Note: the PDK is modified. The flow below ran on IHP SG13G2 with a modified .lib file, in which the cells' delays, pin capacitances and power were randomly rescaled. The results are therefore not those of the original IHP SG13G2. The other PDK files (.lef, .gds, wire RC) are unchanged.

===== config.mk =====
export PLATFORM = ihp-sg13g2
export DESIGN_NAME = pipe_if_stage
export DESIGN_NICKNAME = d
export VERILOG_FILES = /design/src/rtl/pipe_if_stage.sv
export SDC_FILE = /design/constraint.sdc
export NUM_CORES = 1
export LEC_CHECK = 0
export BUFFER_PORTS_ARGS = -buffer_cell sg13g2_buf_4
export CAP_MARGIN = 15
export CORE_MARGIN = 22
export CORE_UTILIZATION = 53
export CTS_CLUSTER_SIZE = 6
export DETAILED_ROUTE_END_ITERATION = 8
export LIB_FILES = /design/modified/sg13g2_stdcell_typ_1p20V_25C.lib
export PLACE_DENSITY = 0.94
export RECOVER_POWER = 100
export SYNTH_ARGS = -nofsm -noshare
export SYNTH_HDL_FRONTEND = slang
export SYNTH_SLANG_ARGS = --single-unit

===== constraint.sdc =====
create_clock -name clock -period 1.6 [get_ports clock]
set_clock_uncertainty 0.05 [all_clocks]
set_input_delay 0.24 -clock clock [delete_from_list [all_inputs] [get_ports clock]]
set_output_delay 0.24 -clock clock [all_outputs]
set_load 0.02 [all_outputs]

===== src/rtl/pipe_if_stage.sv =====
// Instruction fetch + IF/ID register: PC select, wait-state imem, delay-slot-safe redirect (IF_PERF_EN adds counters).
// Latency: one edge from a ready fetch to inst/dpc4; imem_addr is the PC register itself.
// Backpressure: wpcir=0 freezes everything; imem_ready=0 injects NOP bubbles and parks taken redirects in REDIR.
module pipe_if_stage #(
    parameter logic [31:0] RESET_PC = 32'h0000_0000,
    parameter logic [31:0] NOP      = 32'h0000_0000
) (
    input  logic        clock,
    input  logic        resetn,
    input  logic [1:0]  pcsource,
    input  logic [31:0] bpc,
    input  logic [31:0] jpc,
    input  logic [31:0] da,
    input  logic        wpcir,
    output logic [31:0] imem_addr,
    input  logic [31:0] imem_rdata,
    input  logic        imem_ready,
    output logic [31:0] pc,
    output logic [31:0] dpc4,
    output logic [31:0] inst,
    output logic        redir_pend
`ifdef IF_PERF_EN
    ,
    output logic [31:0] perf_fetch,
    output logic [31:0] perf_bubble
`endif
);

    typedef enum logic {RUN, REDIR} state_t;

    state_t      state, state_nx;
    logic [31:0] pend_pc, pend_nx;
    logic [31:0] pc_nx, dpc4_nx, inst_nx;
    logic [31:0] pc4, target;
    logic        fetch_ev, bubble_ev;

    assign pc4        = pc + 32'd4;
    assign imem_addr  = pc;
    assign redir_pend = (state == REDIR);

    always_comb begin
        unique case (pcsource)
            2'b00:   target = pc4;
            2'b01:   target = bpc;
            2'b10:   target = da;
            default: target = jpc;
        endcase
    end

    always_comb begin
        state_nx  = state;
        pend_nx   = pend_pc;
        pc_nx     = pc;
        dpc4_nx   = dpc4;
        inst_nx   = inst;
        fetch_ev  = 1'b0;
        bubble_ev = 1'b0;
        if (wpcir) begin
            dpc4_nx = pc4;
            if (imem_ready) begin
                fetch_ev = 1'b1;
                inst_nx  = imem_rdata;
                if (state == REDIR) begin
                    pc_nx    = pend_pc;
                    state_nx = RUN;
                end else begin
                    pc_nx = target;
                end
            end else begin
                // The branch leaves ID on this edge; remember its target until the delay slot lands.
                bubble_ev = 1'b1;
                inst_nx   = NOP;
                if (state == RUN && pcsource != 2'b00) begin
                    pend_nx  = target;
                    state_nx = REDIR;
                end
            end
        end
    end

    always_ff @(posedge clock or negedge resetn) begin
        if (!resetn) begin
            state   <= RUN;
            pend_pc <= 32'd0;
            pc      <= RESET_PC;
            dpc4    <= 32'd0;
            inst    <= NOP;
        end else begin
            state   <= state_nx;
            pend_pc <= pend_nx;
            pc      <= pc_nx;
            dpc4    <= dpc4_nx;
            inst    <= inst_nx;
        end
    end

`ifdef IF_PERF_EN
    always_ff @(posedge clock or negedge resetn) begin
        if (!resetn) begin
            perf_fetch  <= 32'd0;
            perf_bubble <= 32'd0;
        end else begin
            if (fetch_ev)  perf_fetch  <= perf_fetch + 32'd1;
            if (bubble_ev) perf_bubble <= perf_bubble + 32'd1;
        end
    end
`endif

endmodule


===== ihp-sg13g2_excerpts/config.mk =====
# Some lines of ihp-sg13g2/config.mk
# The design's config.mk overrides what is set with ?=.
export DONT_USE_CELLS += \
sg13g2_lgcp_1 \
sg13g2_sighold \
sg13g2_slgcp_1 \
sg13g2_dfrbp_2
export IO_PLACER_V ?= Metal2
export IO_PLACER_H ?= Metal3
export CORE_MARGIN ?= 17.5
export PLACE_DENSITY ?= 0.65
export MIN_ROUTING_LAYER    ?= Metal2
export MAX_ROUTING_LAYER    ?= Metal5

===== ihp-sg13g2_excerpts/tech.lef =====
# Some lines of ihp-sg13g2/lef/sg13g2_tech.lef
LAYER Metal1
  TYPE ROUTING ;
  DIRECTION HORIZONTAL ;
  PITCH 0.42 ;
  WIDTH 0.16 ;
END Metal1
LAYER Metal2
  TYPE ROUTING ;
  DIRECTION VERTICAL ;
  PITCH 0.48 ;
  WIDTH 0.20 ;
END Metal2
LAYER Metal3
  TYPE ROUTING ;
  DIRECTION HORIZONTAL ;
  PITCH 0.42 ;
  WIDTH 0.20 ;
END Metal3
LAYER Metal4
  TYPE ROUTING ;
  DIRECTION VERTICAL ;
  PITCH 0.48 ;
  WIDTH 0.20 ;
END Metal4
LAYER Metal5
  TYPE ROUTING ;
  DIRECTION HORIZONTAL ;
  PITCH 0.42 ;
  WIDTH 0.20 ;
END Metal5
# Some lines of ihp-sg13g2/lef/sg13g2_stdcell.lef
SITE CoreSite
  CLASS CORE ;
  SIZE 0.48 BY 3.78 ;
END CoreSite

===== ihp-sg13g2_excerpts/setRC.tcl =====
# Some lines of ihp-sg13g2/setRC.tcl
# Resistance in kohm and capacitance in pF, per um of wire. Final timing uses extracted values instead.
set_layer_rc -layer Metal2 -resistance 2.53519E-03 -capacitance 1.69121E-04
set_layer_rc -layer Metal3 -resistance 1.54329E-03 -capacitance 1.82832E-04
set_layer_rc -layer Metal4 -resistance 6.31424E-04 -capacitance 1.66454E-04
set_layer_rc -layer Metal5 -resistance 6.84051E-04 -capacitance 8.57431E-05
set_wire_rc -signal -resistance 2.07259E-03 -capacitance 1.73072E-04
set_wire_rc -clock -resistance 2.48603E-03 -capacitance 1.44812E-04

===== ihp-sg13g2_excerpts/modified/cells.lib =====
/* Modified .lib (not the original IHP SG13G2 values) */
/* An excerpt, not the whole library; the values are the modified ones that the flow read. Cells:
   for some kinds of gate, the type with the most instances after synthesis of the first run. Some
   cells of the worst setup path after synthesis of the first run are included. Delay tables are
   given for some arcs of that path, cut to the rows and columns near its slews and loads. The other
   tables are samples, cut to their first index points. Other cells, attributes and tables are
   omitted. */
/* /design/modified/sg13g2_stdcell_typ_1p20V_25C.lib (modified) */
library (sg13g2_stdcell_typ_1p20V_25C) {
  delay_model : table_lookup;
  capacitive_load_unit (1,pf);
  leakage_power_unit : "1pW";
  time_unit : "1ns";
  voltage_unit : "1V";
  nom_voltage : 1.2;
  power_lut_template (POWER_7x7ds1) {
    variable_1 : input_transition_time;
    variable_2 : total_output_net_capacitance;
  }
  lu_table_template (TIMING_DELAY_7x7ds1) {
    variable_1 : input_net_transition;
    variable_2 : total_output_net_capacitance;
  }
  power_lut_template (passive_POWER_7x1ds1) {
    variable_1 : input_transition_time;
  }
  cell (sg13g2_a21oi_1) {
    area : 9.072;
    cell_leakage_power : 84.713;
    pin (Y) {
      direction : "output";
      function : "!((A1*A2)+B1)";
      max_capacitance : 0.3;
      timing () {
        related_pin : "A1";
        timing_sense : negative_unate;
        timing_type : combinational;
        cell_rise (TIMING_DELAY_7x7ds1) {
          index_1 ("0.0186, 0.0966, 0.174");
          index_2 ("0.001, 0.0234");
          values ( \
            "0.0375282, 0.142962", \
            "0.0581182, 0.16893", \
            "0.0693893, 0.190762" \
          );
        }
      }
    }
    pin (A1) {
      direction : "input";
      capacitance : 0.0037674;
    }
    pin (A2) {
      direction : "input";
      capacitance : 0.00381186;
    }
    pin (B1) {
      direction : "input";
      capacitance : 0.00359786;
    }
  }
  cell (sg13g2_and2_1) {
    area : 9.072;
    cell_leakage_power : 97.7031;
    pin (X) {
      direction : "output";
      function : "(A*B)";
      max_capacitance : 0.3;
      timing () {
        related_pin : "A";
        timing_sense : positive_unate;
        timing_type : combinational;
        cell_rise (TIMING_DELAY_7x7ds1) {
          index_1 ("0.0186, 0.0966, 0.174");
          index_2 ("0.001, 0.0234");
          values ( \
            "0.0769051, 0.156695", \
            "0.114245, 0.195164", \
            "0.138749, 0.220626" \
          );
        }
      }
    }
    pin (A) {
      direction : "input";
      capacitance : 0.00213575;
    }
    pin (B) {
      direction : "input";
      capacitance : 0.00213034;
    }
  }
  cell (sg13g2_buf_1) {
    area : 7.2576;
    cell_leakage_power : 126.865;
    pin (X) {
      direction : "output";
      function : "A";
      max_capacitance : 0.3;
      internal_power () {
        related_pin : "A";
        rise_power (POWER_7x7ds1) {
          index_1 ("0.0186, 0.0966, 0.174");
          index_2 ("0.001, 0.0234, 0.039");
          values ( \
            "0.00291435, 0.00312345, 0.00311808", \
            "0.00277596, 0.00294735, 0.00298651", \
            "0.00279533, 0.00292106, 0.00292546" \
          );
        }
      }
    }
    pin (A) {
      direction : "input";
      capacitance : 0.00192388;
    }
  }
  cell (sg13g2_buf_8) {
    area : 23.5872;
    pin (X) {
      direction : "output";
      function : "A";
      max_capacitance : 2.4;
      timing () {
        related_pin : "A";
        timing_sense : positive_unate;
        timing_type : combinational;
        cell_rise (TIMING_DELAY_7x7ds1) {
          index_1 ("0.0186, 0.0966, 0.174, 0.3294");
          index_2 ("0.001, 0.1872, 0.312");
          values ( \
            "0.0374332, 0.0862364, 0.115627", \
            "0.0627646, 0.112356, 0.141647", \
            "0.0792449, 0.130152, 0.15938", \
            "0.103075, 0.156972, 0.185964" \
          );
        }
      }
    }
    pin (A) {
      direction : "input";
      capacitance : 0.00728091;
    }
  }
  cell (sg13g2_dfrbpq_1) {
    area : 48.9888;
    cell_leakage_power : 602.409;
    pin (Q) {
      direction : "output";
      function : "IQ";
      max_capacitance : 0.3;
      timing () {
        related_pin : "CLK";
        timing_sense : non_unate;
        timing_type : rising_edge;
        cell_rise (TIMING_DELAY_7x7ds1) {
          index_1 ("0.0186, 0.0966");
          index_2 ("0.0234, 0.039");
          values ( \
            "0.228203, 0.272818", \
            "0.267493, 0.312228" \
          );
        }
      }
    }
    pin (CLK) {
      direction : "input";
      capacitance : 0.00354519;
      internal_power () {
        rise_power (passive_POWER_7x1ds1) {
          index_1 ("0.0186, 0.0966, 0.174");
          values ( \
            "0.00773276, 0.00746235, 0.00748083" \
          );
        }
      }
    }
    pin (D) {
      direction : "input";
      capacitance : 0.00181711;
    }
    pin (RESET_B) {
      direction : "input";
      capacitance : 0.00651092;
    }
    ff (IQ,IQN) {
      clear : "RESET_B'";
      clocked_on : "CLK";
      next_state : "D";
    }
  }
  cell (sg13g2_inv_1) {
    area : 5.4432;
    cell_leakage_power : 63.6332;
    pin (Y) {
      direction : "output";
      function : "!(A)";
      max_capacitance : 0.3;
      timing () {
        related_pin : "A";
        timing_sense : negative_unate;
        timing_type : combinational;
        cell_rise (TIMING_DELAY_7x7ds1) {
          index_1 ("0.0186, 0.0966, 0.174");
          index_2 ("0.001, 0.0234, 0.039");
          values ( \
            "0.0158348, 0.0653706, 0.0986655", \
            "0.0306717, 0.0980818, 0.132703", \
            "0.0380837, 0.123993, 0.162652" \
          );
        }
      }
    }
    pin (A) {
      direction : "input";
      capacitance : 0.00252336;
    }
  }
  cell (sg13g2_mux2_1) {
    area : 18.144;
    cell_leakage_power : 174.901;
    pin (X) {
      direction : "output";
      function : "(!S*A0)+(S*A1)";
      max_capacitance : 0.3;
      timing () {
        related_pin : "A0";
        timing_sense : positive_unate;
        timing_type : combinational;
        cell_rise (TIMING_DELAY_7x7ds1) {
          index_1 ("0.0186, 0.0966");
          index_2 ("0.001, 0.0234, 0.039");
          values ( \
            "0.0832059, 0.157582, 0.204333", \
            "0.120608, 0.195335, 0.242187" \
          );
        }
      }
      internal_power () {
        related_pin : "S";
        rise_power (POWER_7x7ds1) {
          index_1 ("0.0186, 0.0966");
          index_2 ("0.001, 0.0234, 0.039");
          values ( \
            "0.0056276, 0.00586357, 0.00588062", \
            "0.00557097, 0.00579497, 0.00583118" \
          );
        }
      }
    }
    pin (A0) {
      direction : "input";
      capacitance : 0.00264152;
    }
    pin (A1) {
      direction : "input";
      capacitance : 0.00274038;
    }
    pin (S) {
      direction : "input";
      capacitance : 0.00479779;
    }
  }
  cell (sg13g2_nand3_1) {
    area : 9.072;
    cell_leakage_power : 54.9264;
    pin (Y) {
      direction : "output";
      function : "!(A*B*C)";
      max_capacitance : 0.3;
    }
    pin (A) {
      direction : "input";
      capacitance : 0.00334053;
    }
    pin (B) {
      direction : "input";
      capacitance : 0.00349101;
    }
    pin (C) {
      direction : "input";
      capacitance : 0.00345584;
    }
  }
  cell (sg13g2_nand4_1) {
    area : 10.8864;
    pin (Y) {
      direction : "output";
      function : "!(A*B*C*D)";
      max_capacitance : 0.3;
      timing () {
        related_pin : "C";
        timing_sense : negative_unate;
        timing_type : combinational;
        cell_fall (TIMING_DELAY_7x7ds1) {
          index_1 ("0.0186, 0.0966, 0.174");
          index_2 ("0.001, 0.0234");
          values ( \
            "0.0752302, 0.244258", \
            "0.099598, 0.272747", \
            "0.116625, 0.297511" \
          );
        }
      }
    }
    pin (A) {
      direction : "input";
      capacitance : 0.00333039;
    }
    pin (B) {
      direction : "input";
      capacitance : 0.00349199;
    }
    pin (C) {
      direction : "input";
      capacitance : 0.00351372;
    }
    pin (D) {
      direction : "input";
      capacitance : 0.00347923;
    }
  }
  cell (sg13g2_nor2_1) {
    area : 7.2576;
    cell_leakage_power : 50.5833;
    pin (Y) {
      direction : "output";
      function : "!(A+B)";
      max_capacitance : 0.3;
    }
    pin (A) {
      direction : "input";
      capacitance : 0.0035576;
    }
    pin (B) {
      direction : "input";
      capacitance : 0.0034153;
    }
  }
  cell (sg13g2_nor4_1) {
    area : 10.8864;
    pin (Y) {
      direction : "output";
      function : "!(A+B+C+D)";
      max_capacitance : 0.3;
      timing () {
        related_pin : "A";
        timing_sense : negative_unate;
        timing_type : combinational;
        cell_rise (TIMING_DELAY_7x7ds1) {
          index_1 ("0.0186, 0.0966");
          index_2 ("0.001, 0.0234");
          values ( \
            "0.103124, 0.340516", \
            "0.125633, 0.363719" \
          );
        }
      }
    }
    pin (A) {
      direction : "input";
      capacitance : 0.0034945;
    }
    pin (B) {
      direction : "input";
      capacitance : 0.00351351;
    }
    pin (C) {
      direction : "input";
      capacitance : 0.00347763;
    }
    pin (D) {
      direction : "input";
      capacitance : 0.00331413;
    }
  }
  cell (sg13g2_o21ai_1) {
    area : 9.072;
    cell_leakage_power : 91.1808;
    pin (Y) {
      direction : "output";
      function : "!((A1+A2)*B1)";
      max_capacitance : 0.3;
      timing () {
        related_pin : "A1";
        timing_sense : negative_unate;
        timing_type : combinational;
        cell_rise (TIMING_DELAY_7x7ds1) {
          index_1 ("0.0186, 0.0966, 0.174");
          index_2 ("0.001, 0.0234, 0.039");
          values ( \
            "0.0715204, 0.239281, 0.354153", \
            "0.102023, 0.273954, 0.389129", \
            "0.121856, 0.303629, 0.419225" \
          );
        }
      }
    }
    pin (A1) {
      direction : "input";
      capacitance : 0.00370871;
    }
    pin (A2) {
      direction : "input";
      capacitance : 0.00367466;
    }
    pin (B1) {
      direction : "input";
      capacitance : 0.00353059;
    }
  }
  cell (sg13g2_or3_2) {
    area : 14.5152;
    pin (X) {
      direction : "output";
      function : "(A+B+C)";
      max_capacitance : 0.6;
      timing () {
        related_pin : "A";
        timing_sense : positive_unate;
        timing_type : combinational;
        cell_fall (TIMING_DELAY_7x7ds1) {
          index_1 ("0.0966, 0.174, 0.3294, 0.6408");
          index_2 ("0.001, 0.0468");
          values ( \
            "0.176889, 0.259979", \
            "0.195384, 0.278779", \
            "0.224636, 0.310386", \
            "0.267357, 0.358167" \
          );
        }
      }
    }
    pin (A) {
      direction : "input";
      capacitance : 0.00230126;
    }
    pin (B) {
      direction : "input";
      capacitance : 0.00224417;
    }
    pin (C) {
      direction : "input";
      capacitance : 0.00213307;
    }
  }
  cell (sg13g2_or4_1) {
    area : 14.5152;
    cell_leakage_power : 67.0189;
    pin (X) {
      direction : "output";
      function : "(A+B+C+D)";
      max_capacitance : 0.3;
    }
    pin (A) {
      direction : "input";
      capacitance : 0.00230319;
    }
    pin (B) {
      direction : "input";
      capacitance : 0.00222246;
    }
    pin (C) {
      direction : "input";
      capacitance : 0.00219331;
    }
    pin (D) {
      direction : "input";
      capacitance : 0.00212024;
    }
  }
  cell (sg13g2_xnor2_1) {
    area : 14.5152;
    cell_leakage_power : 161.657;
    pin (Y) {
      direction : "output";
      function : "!(A^B)";
      max_capacitance : 0.3;
      timing () {
        related_pin : "A";
        timing_sense : non_unate;
        timing_type : combinational;
        cell_rise (TIMING_DELAY_7x7ds1) {
          index_1 ("0.0186, 0.0966");
          index_2 ("0.001, 0.0234, 0.039");
          values ( \
            "0.0407971, 0.139811, 0.20726", \
            "0.0614534, 0.163937, 0.231659" \
          );
        }
      }
    }
    pin (A) {
      direction : "input";
      capacitance : 0.00612775;
    }
    pin (B) {
      direction : "input";
      capacitance : 0.00554626;
    }
  }
}

(results with the modified .lib)
Cells and area after synthesis of the first run, for the excerpt's cell types
Instances and area
  dfrbpq_1: number 129, area 6319.6 µm²
  buf_1: number 102, area 740.3 µm²
  o21ai_1: number 73, area 662.3 µm²
  nor2_1: number 69, area 500.8 µm²
  a21oi_1: number 61, area 553.4 µm²
  inv_1: number 56, area 304.8 µm²
  nand3_1: number 53, area 480.8 µm²
  mux2_1: number 49, area 889.1 µm²
  xnor2_1: number 20, area 290.3 µm²
  nand4_1: number 18, area 196.0 µm²
  and2_1: number 13, area 117.9 µm²
  nor4_1: number 8, area 87.1 µm²
  buf_8: number 6, area 141.5 µm²
  or4_1: number 2, area 29.0 µm²
  or3_2: number 1, area 14.5 µm²
  types not in the excerpt (16): number 165, area 1924.2 µm²
  all cells: number 825, area 13251.5 µm²

Slew, load and delay along the worst setup path after synthesis of the first run
Ideal clock, no wire load.
Start of the path
  kind: register to register
  launch clock arrival: 0.0000 ns
Arc by arc
  dfrbpq_1: timing arc CLK -> Q, transitions rise -> rise, slew at the input 0.0000 ns, load 0.0294 pF, cell delay 0.2358 ns, output arrival 0.2358 ns
  buf_8: timing arc A -> X, transitions rise -> rise, slew at the input 0.1308 ns, load 0.0189 pF, cell delay 0.0749 ns, output arrival 0.3107 ns
  nand4_1: timing arc C -> Y, transitions rise -> fall, slew at the input 0.0190 ns, load 0.0182 pF, cell delay 0.2053 ns, output arrival 0.5160 ns
  or3_2: timing arc A -> X, transitions fall -> fall, slew at the input 0.2222 ns, load 0.0022 pF, cell delay 0.2066 ns, output arrival 0.7227 ns
  buf_2: timing arc A -> X, transitions fall -> fall, slew at the input 0.0378 ns, load 0.0274 pF, cell delay 0.0708 ns, output arrival 0.7934 ns
  nor4_1: timing arc A -> Y, transitions fall -> rise, slew at the input 0.0364 ns, load 0.0134 pF, cell delay 0.2399 ns, output arrival 1.0333 ns
  nand3b_1: timing arc A_N -> Y, transitions rise -> rise, slew at the input 0.2572 ns, load 0.0034 pF, cell delay 0.1262 ns, output arrival 1.1595 ns
  nand3_1: timing arc A -> Y, transitions rise -> fall, slew at the input 0.0519 ns, load 0.0018 pF, cell delay 0.0570 ns, output arrival 1.2166 ns
End of the path
  data arrival time: 1.2166 ns
  data required time: 1.4198 ns
  slack: 0.2032 ns

(results with the modified .lib)
==> results.sh, run 1 <==
export IMPL_run_status="complete, but fails checks"
export IMPL_failing_checks="max-fanout violations"
export IMPL_final_hold_violation_count=0
export IMPL_num_antenna_cells=0
export IMPL_r2r_slack_ns=0.07
export IMPL_post_synthesis_compound_gate_area_fraction=0.132
export IMPL_power_combinational_fraction=0.232
export IMPL_switching_portion_of_total_power=0.349
export IMPL_synthesis_yosys_warnings=1
export IMPL_cts_inserted_buffers=49
export IMPL_max_cap_violations=0
export IMPL_r2r_cells=6
export IMPL_hold_path_startpoint="imem_rdata[31]"
export IMPL_initial_utilization=0.541
export IMPL_grt_pass1_vias=7484
export IMPL_synth_most_common_cell="sg13g2_dfrbpq_1"
export IMPL_routabilityCongestion=0.621
export IMPL_post_route_worst_setup_slack_ns=0.0693
export IMPL_fin_setup_tns_ns=0
export IMPL_dp_cells=1094
export IMPL_cts_hold_fix_buffers=0
export IMPL_critical_path_reg2reg_endpoint="imem_addr[14]"
export IMPL_grt_ovfl_total=0
export IMPL_grt_start_max_net_pins=17
export IMPL_ys_top_cells_by_count="sg13g2_dfrbpq_1 (129), sg13g2_buf_1 (102), sg13g2_o21ai_1 (73)"
export IMPL_die_area_sq_um=40900
export IMPL_muxShareOfSynthArea=0.0901
export IMPL_cts_tree="built"
export IMPL_pwr_share_clk=0.312
export IMPL_grt_total_usage=0.124
export IMPL_finalWirelength_um=38600
export IMPL_dominantRegCellSynth="sg13g2_dfrbpq_1"
export IMPL_dr_first_iter_drc_count=661
export IMPL_final_max_slew_violation_count=0
export IMPL_number_of_clock_sinks=129
export IMPL_pwr_density_cell_nw_per_um2=499
export IMPL_remaining_drc_errors=0
export IMPL_synth_area_leader="sg13g2_dfrbpq_1"
export IMPL_cp_data_arrival_time_ns=1.55
export IMPL_detail_route_first_pass_iterations=5
export IMPL_dpl_worst_slack_ns=0.0875
export IMPL_cp_start_kind="flop"
export IMPL_final_min_period_over_clock_period=0.957
export IMPL_tightestPinTransition_ns=0.283
export IMPL_internal_power_contribution_uw=5720
export IMPL_syn_inst=825
export IMPL_synthXorXnorAreaFrac=0.0296
export IMPL_final_cell_count_no_fill=1150
export IMPL_wire_per_inst_um=33.6
export IMPL_number_of_max_fanout_violations_in_the_final_report=1
export IMPL_areaGrowthSynthToFinish_pct=32.8
export IMPL_post_synth_num_cell_types=31
export IMPL_number_of_cell_rows=41
export IMPL_grt_antenna_before_repair=0
export IMPL_clock_tree_root_cell="sg13g2_buf_8"
export IMPL_coreArea_sq_um=24500
export IMPL_num_io_pins=263
export IMPL_detailroute_via_count=7577
export IMPL_io_buffer_count=262
export IMPL_clkLatencyLatePin_ns=0.22
export IMPL_period_minus_slack_ns=1.53
export IMPL_timing_hold_worst_endpoint="inst[31]"
export IMPL_synth_net_count=959
export IMPL_largest_family_of_logic_cells_by_synthesized_area="simple AND/OR/NAND/NOR gates"
export IMPL_synth_top_cell_area_share=0.477
export IMPL_well_tap_count=0
export IMPL_synthSimpleGateAreaFrac=0.174
export IMPL_synth_seq_area_share=0.477
export IMPL_hpwl_um=29400
export IMPL_min_delay_path_depth=3
export IMPL_cp_required_ns=1.62
export IMPL_ant_nets=0
export IMPL_worst_hold_path_type="input pin to flop"
export IMPL_fin_nets=1285
export IMPL_endpoint_kind="flop"
export IMPL_die_boundary_width_um=202
export IMPL_first_pass_grt_wire_length_um=57300
export IMPL_fmaxAchievable_ghz=0.653
export IMPL_die_h_um=202
export IMPL_unrepaired_setup_endpoints_after_global_routing="false"
export IMPL_post_synth_instance_area_sq_um=13300
export IMPL_power_leakage_uw=0.641
export IMPL_worst_path_max_fanout=7
export IMPL_total_number_of_h_tree_levels=5
export IMPL_worst_r2r_startpoint="imem_addr[4]"
export IMPL_totalPowerFinal_uw=8780
export IMPL_vdd_drop_max_uv=9970
export IMPL_postSynthRegisterBits=129
export IMPL_post_drt_via_cell_ratio=6.59
export IMPL_relSlewSlack=0.887
export IMPL_synth_area_leaders="sg13g2_dfrbpq_1 (48%), sg13g2_mux2_1 (6.7%), sg13g2_buf_1 (5.6%)"
export IMPL_avg_inst_size_synth_sq_um=16.1
export IMPL_setup_viol_count_final=0
export IMPL_p_sw_uw=3060
export IMPL_share_of_post_route_cells_with_drive_strength_above_1=0.163
export IMPL_clk_path_buf_depth=3
export IMPL_timing_setup_critical_path_class="flop to flop"
export IMPL_pwr_share_seq=0.455
export IMPL_whs_ns=0.125
export IMPL_cts_reportedPaths_clkPinSlew_ns=0.02
[layer usage]
| metal | up-vias | track usage | routed length [um] |
|---|---|---|---|
| Metal2 | 3507 | 0.299 | 17700 |
| Metal5 | - | 0 | 93 |
| Metal3 | 482 | 0.201 | 17900 |
| Metal4 | 16 | 0.00645 | 2830 |
| Metal1 | 3572 | - | - |
[cell type report]
cell class | instances | area, sq um
fill | 1015 | 6880
sequential | 129 | 6320
inverter | 56 | 305
timing repair buffer | 392 | 3800
clock buffer | 50 | 1520
multi-input combinational | 523 | 5650
[worst max-delay path: stages (launching register included)]
cell	delay, ns
sg13g2_dfrbpq_1	0.26
sg13g2_and4_1	0.34
sg13g2_and3_1	0.21
sg13g2_buf_1	0.12
sg13g2_nand3_1	0.14
sg13g2_xor2_1	0.11
sg13g2_a221oi_1	0.15
[per-stage QoR]
step | area [sq um] | utilization
2_1_floorplan | 13300 | -
3_3_place_gp | 17000 | 0.694
3_5_place_dp | 17000 | 0.694
4_1_cts | 18500 | 0.757
5_1_grt | 17600 | 0.719
6_report | 17600 | 0.719
[power groups by stage]
stage          sequential (uW)  clock [uW]  combinational [uW]
2_1_floorplan             4150           0                1040
5_1_grt                   4050        2880                2210
4_1_cts                   4010        2730                2250
3_3_place_gp              3970           0                2120
6_report                  4000        2740                2040
3_5_place_dp              4000           0                2200
[registers in the layout, summed over array words and instances, names as in the netlist]
name	flops
dpc4	32
imem_addr	32
inst	32
pend_pc	32
redir_pend	1
[cell usage in the layout, fill, tap and decap left out, drive strengths merged]
cell type	n
nor2	69
or3	1
dfrbpq	129
and2	13
inv	56
nand3b	5
a22oi	24
or2	1
nor4	8
nor3	13
a21o	8
nand4	18
buf	442
mux4	8
xor2	7
o21ai	73
xnor2	20
nor2b	13
a21oi	61
and4	6
or4	2
nand2	45
nand3	53
mux2	49
and3	6
a221oi	12
nand2b	8
[what timing repair did]
action,4_1_cts,5_1_grt
setup buffers,4,2
gates resized for setup,0,2
gates cloned,0,0
endpoints found under the setup margin,2,4
pin swaps,1,1
[logic make-up after synthesis]
| family | Yosys count |
|---|---|
| AOI/OAI and AO/OA | 178 |
| DFF | 129 |
| xor gates and xnor gates | 27 |
| and+or+nand+nor | 261 |
| muxes | 57 |
| buffers and inverters | 173 |
[worst max-delay path by stage]
stage	from	endpoint	slack (ns)	depth (start not counted)
final	imem_addr[4]	imem_addr[14]	0.07	6
after global routing	imem_addr[4]	imem_addr[17]	0.02	6
after CTS	imem_addr[4]	dpc4[30]	0.08	5
after detailed placement	imem_addr[4]	imem_addr[20]	0.09	5
after global placement	imem_addr[4]	imem_addr[20]	0.17	5
after floorplan	imem_addr[4]	dpc4[30]	0.20	7
No activity file was read; power rests on OpenSTA's default activity.
==> run 2: changes to the inputs <==
CELL_PAD_IN_SITES_DETAIL_PLACEMENT = 1   (was unset)
CELL_PAD_IN_SITES_GLOBAL_PLACEMENT = 1   (was unset)
CORE_UTILIZATION = 40   (was 53)
PLACE_DENSITY = 0.81   (was 0.94)
(results with the modified .lib)
==> run 2 against run 1 <==
The run still ends with max-fanout violations unresolved. Final cell count grew 0.35%. Utilization down 17 points. Setup slack better by 0.12 ns. Critical path type unchanged. Largest power group unchanged.
==> results.sh, run 2 (same netlist as run 1, synthesis figures left out) <==
export IMPL_run_status="complete, but fails checks"
export IMPL_failing_checks="max-fanout violations"
export IMPL_finalWirelength_um=39400
export IMPL_grt_pass1_vias=7744
export IMPL_coreArea_sq_um=32300
export IMPL_io_buffer_count=262
export IMPL_clk_path_buf_depth=3
export IMPL_postCtsSetupRepairBufs=0
export IMPL_cts_reportedPaths_clkPinSlew_ns=0.02
export IMPL_die_boundary_width_um=226
export IMPL_die_area_sq_um=51100
export IMPL_clkLatencyLatePin_ns=0.22
export IMPL_final_min_period_over_clock_period=0.882
export IMPL_post_drt_via_cell_ratio=6.17
export IMPL_crit_path_frequent_cell="sg13g2_nand4_1"
export IMPL_regArea_sq_um=6320
export IMPL_worst_r2r_startpoint="imem_addr[7]"
export IMPL_power_leakage_uw=1.02
export IMPL_cp_required_ns=1.65
export IMPL_timing_startpoint_of_the_critical_path="imem_addr[7]"
export IMPL_commonest_cells_after_routing_fill_and_taps_aside="sg13g2_buf_1 (263), sg13g2_buf_4 (131), sg13g2_dfrbpq_1 (129)"
export IMPL_final_max_slew_violation_count=0
export IMPL_areaGrowthSynthToFinish_pct=32.9
export IMPL_dp_cells=1104
export IMPL_grt_ovfl_total=0
export IMPL_grt_antenna_before_repair=0
export IMPL_mostFrequentLayoutCell="sg13g2_buf_1"
export IMPL_r2r_cells=6
export IMPL_detailroute_via_count=7125
export IMPL_number_of_cell_rows=47
export IMPL_clock_tree_root_cell="sg13g2_buf_8"
export IMPL_path_buf_inv=1
export IMPL_worst_hold_path_type="input pin to flop"
export IMPL_well_tap_count=0
export IMPL_worst_setup_path_endpoint="imem_addr[28]"
export IMPL_cp_data_arrival_time_ns=1.46
export IMPL_setup_viol_count_final=0
export IMPL_fmaxAchievable_ghz=0.708
export IMPL_critPathMaxStageDelay_ns=0.29
export IMPL_timing_setup_critical_path_class="flop to flop"
export IMPL_critical_path_reg2reg_endpoint="imem_addr[28]"
export IMPL_unrepaired_setup_endpoints_after_global_routing="false"
export IMPL_relSlewSlack=0.900
export IMPL_routabilityCongestion=0.610
export IMPL_cts_inserted_buffers=49
export IMPL_r2r_slack_ns=0.19
export IMPL_vdd_drop_max_uv=7900
export IMPL_detail_route_first_pass_iterations=4
export IMPL_cp_start_kind="flop"
export IMPL_cts_repair_resize_count=0
export IMPL_first_pass_grt_wire_length_um=59200
export IMPL_num_io_pins=263
export IMPL_crit_cells=6
export IMPL_cts_tree="built"
export IMPL_cts_hold_fix_buffers=0
export IMPL_endpoint_kind="flop"
export IMPL_tightestPinTransition_ns=0.252
export IMPL_total_number_of_h_tree_levels=5
export IMPL_fin_setup_tns_ns=0
export IMPL_finish_utilization=0.545
export IMPL_final_hold_violation_count=0
export IMPL_initial_utilization=0.410
export IMPL_hpwl_um=31800
export IMPL_number_of_clock_sinks=129
export IMPL_final_cell_count_no_fill=1154
export IMPL_whs_ns=0.105
export IMPL_critical_path_top_delay_family="simple AND/OR/NAND/NOR gates"
export IMPL_grt_start_max_net_pins=17
export IMPL_grt_total_usage=0.103
export IMPL_share_of_post_route_cells_with_drive_strength_above_1=0.159
export IMPL_remaining_drc_errors=0
export IMPL_pwr_density_cell_nw_per_um2=497
export IMPL_fin_nets=1289
export IMPL_number_of_max_fanout_violations_in_the_final_report=1
export IMPL_multi_input_area_sq_um=5640
export IMPL_wire_per_inst_um=34.1
export IMPL_die_h_um=226
export IMPL_worst_path_max_fanout=8
export IMPL_period_minus_slack_ns=1.41
export IMPL_num_antenna_cells=0
export IMPL_critical_path_slowest_cell="sg13g2_or3_1"
export IMPL_n_fill_cell=2186
export IMPL_path_cells="nand4_1, or3_1, nor3_1, buf_1, nand3_1, nand4_1"
export IMPL_dr_first_iter_drc_count=368
export IMPL_ant_nets=0
export IMPL_max_cap_violations=0
-- run 2: changes by cell type in the layout (fill, tap and decap cells not counted) --
cell	previous run	this run
sg13g2_nor4_2	1	0
sg13g2_buf_4	132	131
sg13g2_nor4_1	7	8
sg13g2_buf_1	257	263
sg13g2_buf_2	4	3
-- run 2: worst min path at each step --
stage	start	depth (start not counted)	slack, ns	end
finish	imem_rdata[31]	3	0.11	inst[31]
global route	imem_rdata[31]	3	0.09	inst[31]
CTS	imem_rdata[31]	3	0.09	inst[31]
detailed placement	inst[0]	2	0.23	inst[0]
global placement	inst[25]	2	0.23	inst[25]
floorplan	pend_pc[30]	2	0.23	pend_pc[30]
-- run 2: routing by layer --
layer | wire (um) | up-vias | GRT usage
Metal1 | - | 3578 | -
Metal4 | 735 | 2 | 0.0000864
Metal3 | 19400 | 118 | 0.178
Metal2 | 19300 | 3427 | 0.241
Metal5 | 3 | - | 0
-- run 2: metrics by stage --
stage | total power (uW) | area (sq um) | setup WS (ns)
detailed placement | 6240 | 17100 | 0.176
global route | 9190 | 17600 | 0.0522
floorplan | 5190 | 13300 | 0.203
finish | 8760 | 17600 | 0.188
CTS | 9040 | 18600 | 0.162
global placement | 6150 | 17100 | 0.219
-- run 2: worst reg2reg max path: cells and delay by family, from the launching register on --
family / cells / stage delay [ns]
buffers and inverters: 1 / 0.10
DFF: 1 / 0.24
and+or+nand+nor: 5 / 0.90
-- run 2: final cells by class --
class / count / share of cell area
sequential: 129 / 0.359
multi-input combinational: 523 / 0.320
timing repair buffer: 396 / 0.217
clock buffer: 50 / 0.0863
inverter: 56 / 0.0173
-- run 2: power by group --
group / switching (uW) / total (uW) / internal [uW]
sequential: 311 / 3970 / 3660
combinational: 1490 / 2030 / 543
clock: 1240 / 2760 / 1520
==> run 3: changes to the inputs <==
BUFFER_PORTS_ARGS = unset   (was -buffer_cell sg13g2_buf_4)
CORE_UTILIZATION = 48   (was 40)
DONT_BUFFER_PORTS = 1   (was unset)
(results with the modified .lib)
==> run 3 against run 2 <==
The run still ends with max-fanout violations unresolved. Design area fell by 18%. Maximum frequency decreased by 4.0%. Worst hold slack got worse by 0.047 ns. Wire length decreased by 15%. Power fell by 5.2%. Global-route usage fell by 0.31 points. Via count decreased by 14%. Die area shrank 14%. Sequential share of layout area up 8.0 points.
==> results.sh, run 3 (same netlist as run 1, synthesis figures left out) <==
export IMPL_run_status="complete, but fails checks"
export IMPL_failing_checks="max-fanout violations"
export IMPL_total_number_of_h_tree_levels=5
export IMPL_grt_start_max_net_pins=130
export IMPL_critPathMaxStageDelay_ns=0.26
export IMPL_endpoint_kind="flop"
export IMPL_io_buffer_count=0
export IMPL_pwr_share_clk=0.331
export IMPL_num_io_pins=263
export IMPL_clock_tree_root_cell="sg13g2_buf_8"
export IMPL_wire_per_inst_um=40.1
export IMPL_path_cells="nand4_1, buf_1, or3_1, nor3_2, o21ai_1, a21o_1"
export IMPL_critical_path_top_delay_family="simple AND/OR/NAND/NOR gates"
export IMPL_coreArea_sq_um=27000
export IMPL_cp_required_ns=1.65
export IMPL_die_area_sq_um=44200
export IMPL_fmaxAchievable_ghz=0.680
export IMPL_period_minus_slack_ns=1.47
export IMPL_remaining_drc_errors=0
export IMPL_vdd_drop_max_uv=6760
export IMPL_critical_path_slowest_cell="sg13g2_or3_1"
export IMPL_worst_path_max_fanout=8
export IMPL_tightestPinTransition_ns=0.316
export IMPL_detail_route_first_pass_iterations=5
export IMPL_path_buf_inv=1
export IMPL_wl_metal4_um=889
export IMPL_max_cap_violations=0
export IMPL_final_hold_violation_count=0
export IMPL_cts_inserted_buffers=49
export IMPL_finalWirelength_um=33700
export IMPL_route_layer_metal2_wl_um=15800
export IMPL_relSlewSlack=0.874
export IMPL_wl_metal3_um=17000
export IMPL_first_pass_grt_wire_length_um=49800
export IMPL_cp_start_kind="flop"
export IMPL_die_boundary_width_um=210
export IMPL_dr_first_iter_drc_count=294
export IMPL_finalInstanceArea_sq_um=14400
export IMPL_p_sw_uw=2750
export IMPL_well_tap_count=0
export IMPL_unrepaired_setup_endpoints_after_global_routing="false"
export IMPL_mostFrequentLayoutCell="sg13g2_dfrbpq_1"
export IMPL_routabilityCongestion=0.618
export IMPL_fin_setup_tns_ns=0
export IMPL_post_drt_via_cell_ratio=7.26
export IMPL_grt_pass1_vias=6464
export IMPL_worst_hold_path_type="input pin to flop"
export IMPL_worst_r2r_startpoint="imem_addr[4]"
export IMPL_final_min_period_over_clock_period=0.919
export IMPL_initial_utilization=0.491
export IMPL_areaGrowthSynthToFinish_pct=8.64
export IMPL_die_h_um=210
export IMPL_grt_antenna_before_repair=0
export IMPL_ant_nets=0
export IMPL_cts_tree="built"
export IMPL_pwr_share_seq=0.504
export IMPL_number_of_max_fanout_violations_in_the_final_report=1
export IMPL_totalPowerFinal_uw=8300
export IMPL_clkLatencyLatePin_ns=0.22
export IMPL_final_max_slew_violation_count=0
export IMPL_power_combinational_fraction=0.164
export IMPL_hpwl_um=25300
export IMPL_cts_reportedPaths_clkPinSlew_ns=0.02
export IMPL_grt_ovfl_total=0
export IMPL_pwr_density_cell_nw_per_um2=576
export IMPL_grt_total_usage=0.100
export IMPL_number_of_clock_sinks=129
export IMPL_whs_ns=0.0583
export IMPL_hold_path_startpoint="wpcir"
export IMPL_finish_utilization=0.533
export IMPL_fin_nets=975
export IMPL_switching_portion_of_total_power=0.332
export IMPL_clk_path_buf_depth=3
export IMPL_commonest_cells_after_routing_fill_and_taps_aside="sg13g2_dfrbpq_1 (129), sg13g2_buf_1 (82), sg13g2_o21ai_1 (73)"
export IMPL_setup_viol_count_final=0
export IMPL_cp_data_arrival_time_ns=1.52
export IMPL_detailroute_via_count=6096
export IMPL_internal_power_contribution_uw=5550
export IMPL_number_of_cell_rows=43
export IMPL_timing_setup_critical_path_class="flop to flop"
export IMPL_timing_startpoint_of_the_critical_path="imem_addr[4]"
export IMPL_share_of_post_route_cells_with_drive_strength_above_1=0.0631
export IMPL_num_antenna_cells=0
export IMPL_detailed_place_area_sq_um=12800
export IMPL_power_leakage_uw=0.873
run 3: cell types whose count changed in the layout (fill, tap and decap cells not counted), sizes merged:
cell  change
buf     -314
run 3: per-stage QoR:
step	cells	worst slack, ns
floorplan	825	0.203
global placement	788	0.220
detailed placement	788	0.0505
CTS	838	0.00430
global route	840	0.00992
finish	840	0.130
run 3: power by group through the flow:
stage / clock (uW) / combinational (uW) / sequential [uW]
final: 2750 / 1360 / 4190
after detailed placement: 0 / 1350 / 4210
after global routing: 2930 / 1510 / 4260
after CTS: 2770 / 1360 / 4200
after global placement: 0 / 1300 / 4180
after floorplan: 0 / 1040 / 4150
run 3: cell type report:
class	count	area, sq um
repair buffers	82	595
fillers	1740	12600
clock buffers	50	1520
inverters	56	305
multi-input cells	523	5660
flip-flops and latches	129	6320
run 3: metal layers:
metal   global-route usage  vias to the layer above  share of wire
Metal1                   -                     2951              -
Metal2               0.225                     2998           0.47
Metal3               0.177                      144           0.50
Metal4             0.00280                        3          0.026
Metal5                   0                        -        0.00065
run 3: worst paths after layout:
path                            endpoint  cells past startpoint  slack [ns]
max                        imem_addr[26]                      6        0.13
min                             dpc4[23]                      1        0.06
max reg2reg                imem_addr[26]                      6        0.13
min reg2reg                  pend_pc[30]                      2        0.25
max in group asynchronous    pend_pc[12]                      0        1.30
min in group asynchronous    pend_pc[24]                      0        0.10
run 3: what timing repair did:
action | 4_1_cts | 5_1_grt
setup buffers | 0 | 2
hold buffers | 0 | 0
endpoints found under the setup margin | 0 | 6
resized for setup | 0 | 2
